$ cat src/rtl/lsu_rmw.sv
// Load/store unit between the core memory stage and a word-wide data RAM.
// Sub-word stores are performed as a two-cycle read-modify-write.
module lsu_rmw #(
    parameter int unsigned WIDTH = 32
) (
    input  logic             clk,
    input  logic             rst,
    input  logic             core_req,
    input  logic             core_we,
    input  logic [2:0]       core_size,
    input  logic [WIDTH-1:0] core_addr,
    input  logic [WIDTH-1:0] core_wd,
    output logic [WIDTH-1:0] core_rd,
    output logic             core_err,
    output logic             core_stall,
    output logic             mem_wr_en,
    output logic [WIDTH-1:0] mem_adr,
    output logic [WIDTH-1:0] mem_wr_data,
    input  logic [WIDTH-1:0] mem_rd_data
);

    typedef enum logic [1:0] {
        StIdle,
        StCommit,
        StDone
    } state_e;

    localparam logic [2:0] SizeB  = 3'b000;
    localparam logic [2:0] SizeH  = 3'b001;
    localparam logic [2:0] SizeW  = 3'b010;
    localparam logic [2:0] SizeBu = 3'b100;
    localparam logic [2:0] SizeHu = 3'b101;

    state_e           state_q, state_d;
    logic [WIDTH-1:0] addr_q, addr_d;
    logic [WIDTH-1:0] rd_q, rd_d;
    logic [WIDTH-1:0] wbuf_q, wbuf_d;
    logic             err_q, err_d;

    logic             illegal;
    logic             misaligned;
    logic             access_err;
    logic [7:0]       lane_byte;
    logic [15:0]      lane_half;
    logic [WIDTH-1:0] load_data;
    logic [WIDTH-1:0] merged;
    logic             wr_en;
    logic [WIDTH-1:0] wr_data;

    // Size/alignment decode. Unsigned loads have no store counterpart.
    always_comb begin
        illegal    = 1'b0;
        misaligned = 1'b0;
        case (core_size)
            SizeB:   ;
            SizeH:   misaligned = core_addr[0];
            SizeW:   misaligned = |core_addr[1:0];
            SizeBu:  illegal = core_we;
            SizeHu: begin
                illegal    = core_we;
                misaligned = core_addr[0];
            end
            default: illegal = 1'b1;
        endcase
    end

    assign access_err = illegal | misaligned;

    // Lane selection and extension of the combinational RAM read word.
    always_comb begin
        lane_byte = mem_rd_data[{core_addr[1:0], 3'b000} +: 8];
        lane_half = core_addr[1] ? mem_rd_data[31:16] : mem_rd_data[15:0];
        case (core_size)
            SizeB:   load_data = {{(WIDTH-8){lane_byte[7]}}, lane_byte};
            SizeH:   load_data = {{(WIDTH-16){lane_half[15]}}, lane_half};
            SizeBu:  load_data = {{(WIDTH-8){1'b0}}, lane_byte};
            SizeHu:  load_data = {{(WIDTH-16){1'b0}}, lane_half};
            default: load_data = mem_rd_data;
        endcase
    end

    // Merge store data into the current RAM word for SB/SH.
    always_comb begin
        merged = mem_rd_data;
        if (core_size[0]) begin
            if (core_addr[1]) begin
                merged[31:16] = core_wd[15:0];
            end else begin
                merged[15:0] = core_wd[15:0];
            end
        end else begin
            merged[{core_addr[1:0], 3'b000} +: 8] = core_wd[7:0];
        end
    end

    always_comb begin
        state_d = state_q;
        addr_d  = addr_q;
        rd_d    = rd_q;
        wbuf_d  = wbuf_q;
        err_d   = err_q;
        wr_en   = 1'b0;
        wr_data = wbuf_q;
        unique case (state_q)
            StIdle: begin
                if (core_req) begin
                    addr_d  = core_addr;
                    state_d = StDone;
                    if (access_err) begin
                        err_d = 1'b1;
                        rd_d  = '0;
                    end else if (!core_we) begin
                        rd_d = load_data;
                    end else if (core_size[1]) begin
                        // Only SW reaches here with size bit 1 set.
                        wr_en   = 1'b1;
                        wr_data = core_wd;
                    end else begin
                        wbuf_d  = merged;
                        state_d = StCommit;
                    end
                end
            end
            StCommit: begin
                wr_en   = 1'b1;
                wr_data = wbuf_q;
                state_d = StDone;
            end
            StDone: begin
                err_d   = 1'b0;
                state_d = StIdle;
            end
            default: state_d = StIdle;
        endcase
    end

    always_ff @(posedge clk) begin
        if (rst) begin
            state_q <= StIdle;
            addr_q  <= '0;
            rd_q    <= '0;
            wbuf_q  <= '0;
            err_q   <= 1'b0;
        end else begin
            state_q <= state_d;
            addr_q  <= addr_d;
            rd_q    <= rd_d;
            wbuf_q  <= wbuf_d;
            err_q   <= err_d;
        end
    end

    // Outputs are forced quiet during reset so an interrupted COMMIT never writes.
    assign mem_adr     = (state_q == StIdle) ? core_addr : addr_q;
    assign mem_wr_en   = wr_en & ~rst;
    assign mem_wr_data = wr_data;
    assign core_stall  = core_req & (state_q != StDone);
    assign core_rd     = ((state_q == StDone) && !rst) ? rd_q : '0;
    assign core_err    = (state_q == StDone) & err_q & ~rst;

endmodule

$ cat config.mk
export PLATFORM = ihp-sg13g2
export DESIGN_NAME = lsu_rmw
export DESIGN_NICKNAME = d
export VERILOG_FILES = /design/src/rtl/lsu_rmw.sv
export SDC_FILE = /design/constraint.sdc
export NUM_CORES = 1
export LEC_CHECK = 0
export CAP_MARGIN = 25
export CORE_MARGIN = 22
export CORE_UTILIZATION = 67
export CTS_CLUSTER_DIAMETER = 80
export DETAILED_ROUTE_END_ITERATION = 6
export DONT_BUFFER_PORTS = 1
export GPL_TIMING_DRIVEN = 0
export PLACE_DENSITY = 0.95
export SYNTH_ARGS = -nofsm -noshare
export SYNTH_HDL_FRONTEND = slang
export SYNTH_SLANG_ARGS = --single-unit
$ cat constraint.sdc
create_clock -name clk -period 2.1 [get_ports clk]
set_input_delay 0.21 -clock clk [delete_from_list [all_inputs] [get_ports clk]]
set_output_delay 0.21 -clock clk [all_outputs]
set_load 0.01 [all_outputs]
======== After elaboration in Yosys (flattened, before gate mapping) ========
Index checks and enable logic that the tools add are counted.
Widths: inputs -> output; s select.
operators by class
  reductions and logical operators ........ 13
  shift-type cells ........................ 3
  eq/ne operators ......................... 10
  muxes and demuxes ....................... 30
  add/sub/neg operators ................... 1
  bitwise operators ....................... 8
operators by type and width
  kind                    count
  $mux 32                 10
  $pmux 32 s4             1
  $mux 16                 3
  $bwmux 32               1
  $shift 8x7->32 const A  1
  $shiftx 32x6->8         1
  $shiftx 8x7->32         1
  $mux 2                  4
  $pmux 1 s2              4
  $neg 5->7               1
  $eq 3x3->1 const B      2
  $mux 1                  6
  $ne 2x2->1 const B      3
  $reduce_and 3->1        2
  $reduce_or 2->1         3
  $reduce_and 5->1        1
  $and 1x1->1             4
  $pmux 2 s2              1
  $eq 3x1->1 const B      1
  $eq 3x2->1 const B      1
  $logic_not 3->1         1
  $not 1->1               3
  $reduce_or 3->1         1
  $eq 2x1->1 const B      1
  other kinds (8)         8
storage, ports and cells
  input bits .............................. 103
  output and inout bits ................... 99
  flip-flop bits (word level) ............. 99
  word-level logic and storage cells ...... 70

======== Logic depth before layout (Yosys ltp) ========
  depth after elaboration ................. 8
  depth in mapped cells ................... 9
  gate-level depth less buffers ........... 5

======== Least setup slack after synthesis ========
Ideal clock, no wire load.
  kind .................................... reg-to-output
  start point ............................. register state_q[0]
  end point ............................... output mem_wr_data[10]
  slack ................................... 0.856 ns
  stages on the path, launching flop included .. 9
  arrival ................................. 1.034 ns
  cell sequence ........................... dfrbpq_1 nor2_2 buf_8 and2_1 buf_2 and4_1 buf_8 buf_8 mux2_1
on the way
  word-level cells in the longest chain between the ends .. 2
ends and longest elaborated chain
  item                    RTL line  text
  start, declared         34        state_e state_q, state_d;
  start signal, assigned  139       state_q <= StIdle;
  start signal, assigned  145       state_q <= state_d;
  $logic_not 2->1         104       unique case (state_q)
  $mux 32                 104
  end, declared           18        output logic [WIDTH-1:0] mem_wr_data,
No other way between the ends.

======== Final worst setup path ========
  start point ............................. register state_q[0]
  end point ............................... output mem_wr_data[12]
Same word-level chain as after synthesis.

==> summary.md <==
| Metric | Value |
|---|---|
| Die W | 173.6 µm |
| Tightest Pin Transition | 0.3770 ns |
| R2R setup slack | 0.66 ns |
| Ys flop type | dfrbpq_1 |
| Wire length on Metal2 | 14,400 µm |
| Die area | 30,150 µm² |
| Mapped Cells | 690 |
| Metal3 routed WL | 12,640 µm |
| Initial Util | 0.6784 |
| Root buffer cell | buf_4 |
| Synthesis Warnings | 1 |
| Height of the die | 173.6 µm |
| 1st-iter DRT viols | 546 |
| Hold Fails Final Rpt | 0 |
| Crit path from | state_q[0] |
| Kind of critical path | reg2out |
| Clk slew on worst S/H paths | 0.04 ns |
| Headroom to the max-slew limit | 0.8496 |
| Worst EP arrival | 1.75 ns |
| Placed cell area | 12,320 µm² |
| Worst Clk Skew | 0.01035 ns |
| #FFs+latches synth | 99 |
| Fmax | 509.5 MHz |
| Critical Path RT | 1.89 ns |
| Final period utilization | 0.9346 |
| Failing checks | max-fanout violations |
| Largest net degree at the start of global routing | 17 |
| DR WL/cell | 34.61 µm |
| Reg2reg path depth | 10 |
| Reg-to-reg startpoint | state_q[0] |
| DRC Markers | 0 |
| Worst setup path endpoint | mem_wr_data[12] |
| Crit. End Element | output port |
| Nets@finish | 990 |
| N_taps | 0 |
| Site Rows | 34 |
| Total Neg Setup Slack | 0 ns |
| Core Util, Final | 0.8012 |
| Synth cell types | 28 |
| Post CTS Setup Buffer Count | 0 |
| Synthesized area per cell | 16.32 µm² |
| Placer Congestion | 0.5945 |
| Most frequent cells in the layout | 99 x dfrbpq_1, 99 x tiehi, 90 x nand2_1 |
| Leak | 303.2 nW |
| Clock insertion delay at the later pin of the skew report | 0.35 ns |
| Status | finished, violations left |
| I/O pin count | 202 |
| WL Metal4 | 3796 µm |
| Min-Delay Path Class | in2reg |
| Vias in the first global route | 5,884 |
| Maximum Capacitance Violations | 0 |
| Initial antenna violation count | 0 |
| Crit-path max FO | 8 |
| Max-fanout violation count | 1 |
| Via count | 6,138 |
| Clock sinks | 99 |
| Synthesized cell area | 11,260 µm² |
| Clock H-tree levels | 4 |
| CORE AREA | 16,590 µm² |
| DRT Pass-1 Iters | 5 |
| First-pass GRT wire length | 45,970 µm |
| WL final | 31,080 µm |
| Max-slew violations | 0 |
| End of the worst register-to-register path | rd_q[5] |
| RSZ-0062 raised after global routing | false |
| Layout cell share with drive strength beyond 1 | 0.06793 |
| Antenna-violating nets left | 0 |
| Total GRT Usage | 0.1370 |
| VDD IR max | 0.003737 V |
| IO Port Bufs | 0 |
| Layout area overhead | 18.10% |
| Clock buffer count from CTS | 17 |
| Startpoint types | flip-flop |
| Via density per instance | 6.835 |
| Clock tree from TritonCTS | built |
| DP HPWL | 24,540 µm |
| Share of the yosys chip area belonging to registers | 0.4308 |
| Min cycle time layout | 1.963 ns |
| Endpoints failing setup | 0 |
| Fin area | 13,300 µm² |
| Number of diodes | 0 |
| Power density cells | 317.4 nW/µm² |
| Grt ovf | 0 |
| Max Root-Sink Buffers | 2 |
-- sequential cells by signal, summed over array words and instances, names as in the netlist --
register and cells:
rd_q 32, addr_q 32, err_q 1, state_q 2, wbuf_q 32
-- how the worst min path moves through the flow --
stage | startpoint | endpoint | slack (ns) | depth (start not counted)
2_1_floorplan | state_q[1] | state_q[1] | 0.28 | 1
3_3_place_gp | addr_q[5] | addr_q[5] | 0.29 | 2
3_5_place_dp | addr_q[12] | addr_q[12] | 0.29 | 2
4_1_cts | mem_rd_data[10] | wbuf_q[10] | 0.03 | 2
5_1_grt | mem_rd_data[10] | wbuf_q[10] | 0.03 | 2
6_report | mem_rd_data[10] | wbuf_q[10] | 0.04 | 2
-- synthesized netlist by cell type (2+ instances only) --
| cell | n | area [µm²] |
|---|---|---|
| dfrbpq_1 | 99 | 4850 |
| nand2_1 | 90 | 653.2 |
| mux2_1 | 89 | 1615 |
| a21oi_1 | 68 | 616.9 |
| nor2_1 | 61 | 442.7 |
| and2_1 | 45 | 408.2 |
| a21o_1 | 40 | 508.0 |
| nor3_1 | 33 | 299.4 |
| buf_1 | 29 | 210.5 |
| a221oi_1 | 24 | 348.4 |
| a22oi_1 | 18 | 195.3 |
| buf_8 | 15 | 353.8 |
| nor2b_1 | 14 | 127.0 |
| inv_1 | 13 | 70.76 |
| buf_2 | 12 | 108.9 |
| buf_4 | 9 | 130.6 |
| nand3_1 | 6 | 54.43 |
| nand2b_1 | 5 | 45.36 |
| o21ai_1 | 4 | 36.29 |
| a21oi_2 | 3 | 43.55 |
| nor2_2 | 3 | 32.66 |
| or2_1 | 3 | 27.22 |
| nor4_1 | 2 | 21.77 |
-- per-layer routing --
layer | part of all wire | track usage
Metal5 | 0.0078 | 0.001039
Metal4 | 0.12 | 0.02948
Metal3 | 0.41 | 0.1945
Metal2 | 0.46 | 0.3452
-- layout make-up --
cell class / instances / area (µm²)
timing repair buffer: 80 / 863.7
tie: 99 / 718.5
buffer: 65 / 803.8
sequential: 99 / 4850
inverter: 13 / 70.76
fill: 623 / 3299
clock buffer: 17 / 391.9
multi-input combinational: 512 / 5527
clock inverter: 13 / 70.76
-- what timing repair did --
item                                    4_1_cts  5_1_grt
resized for setup                             0        1
hold buffers                                 31        0
endpoints found under the hold margin        31        0
endpoints found under the setup margin        0        1
-- kinds of logic after synthesis --
family,synth area share
simple gates,0.1921
compound gates,0.1553
flops,0.4308
mux,0.1434
buf+inv,0.07768
other cells,0.0006447
-- per-stage QoR --
step	setup slack (ns)	instances	hold slack, ns	power, mW
detailed placement	0.4088	836	0.2921	3.101
global route	0.03842	898	0.02741	4.346
global placement	0.7331	788	0.2856	3.054
finish	0.1374	898	0.04054	4.221
CTS	0.08908	897	0.02823	4.219
floorplan	0.8565	788	0.2751	2.993
-- where the power goes --
part	total, mW	switching [mW]	internal [mW]
logic	0.476	0.262	0.213
clock network	1.09	0.498	0.594
registers	2.65	0.0239	2.63
-- worst max-delay path, stage by stage (launching register included) --
cell      delay, ns
dfrbpq_1       0.22
nor2_2         0.08
buf_8          0.10
and2_1         0.09
buf_2          0.11
and4_1         0.19
buf_8          0.11
buf_8          0.08
buf_1          0.20
mux2_1         0.25
(Power assumes the default switching activity.)
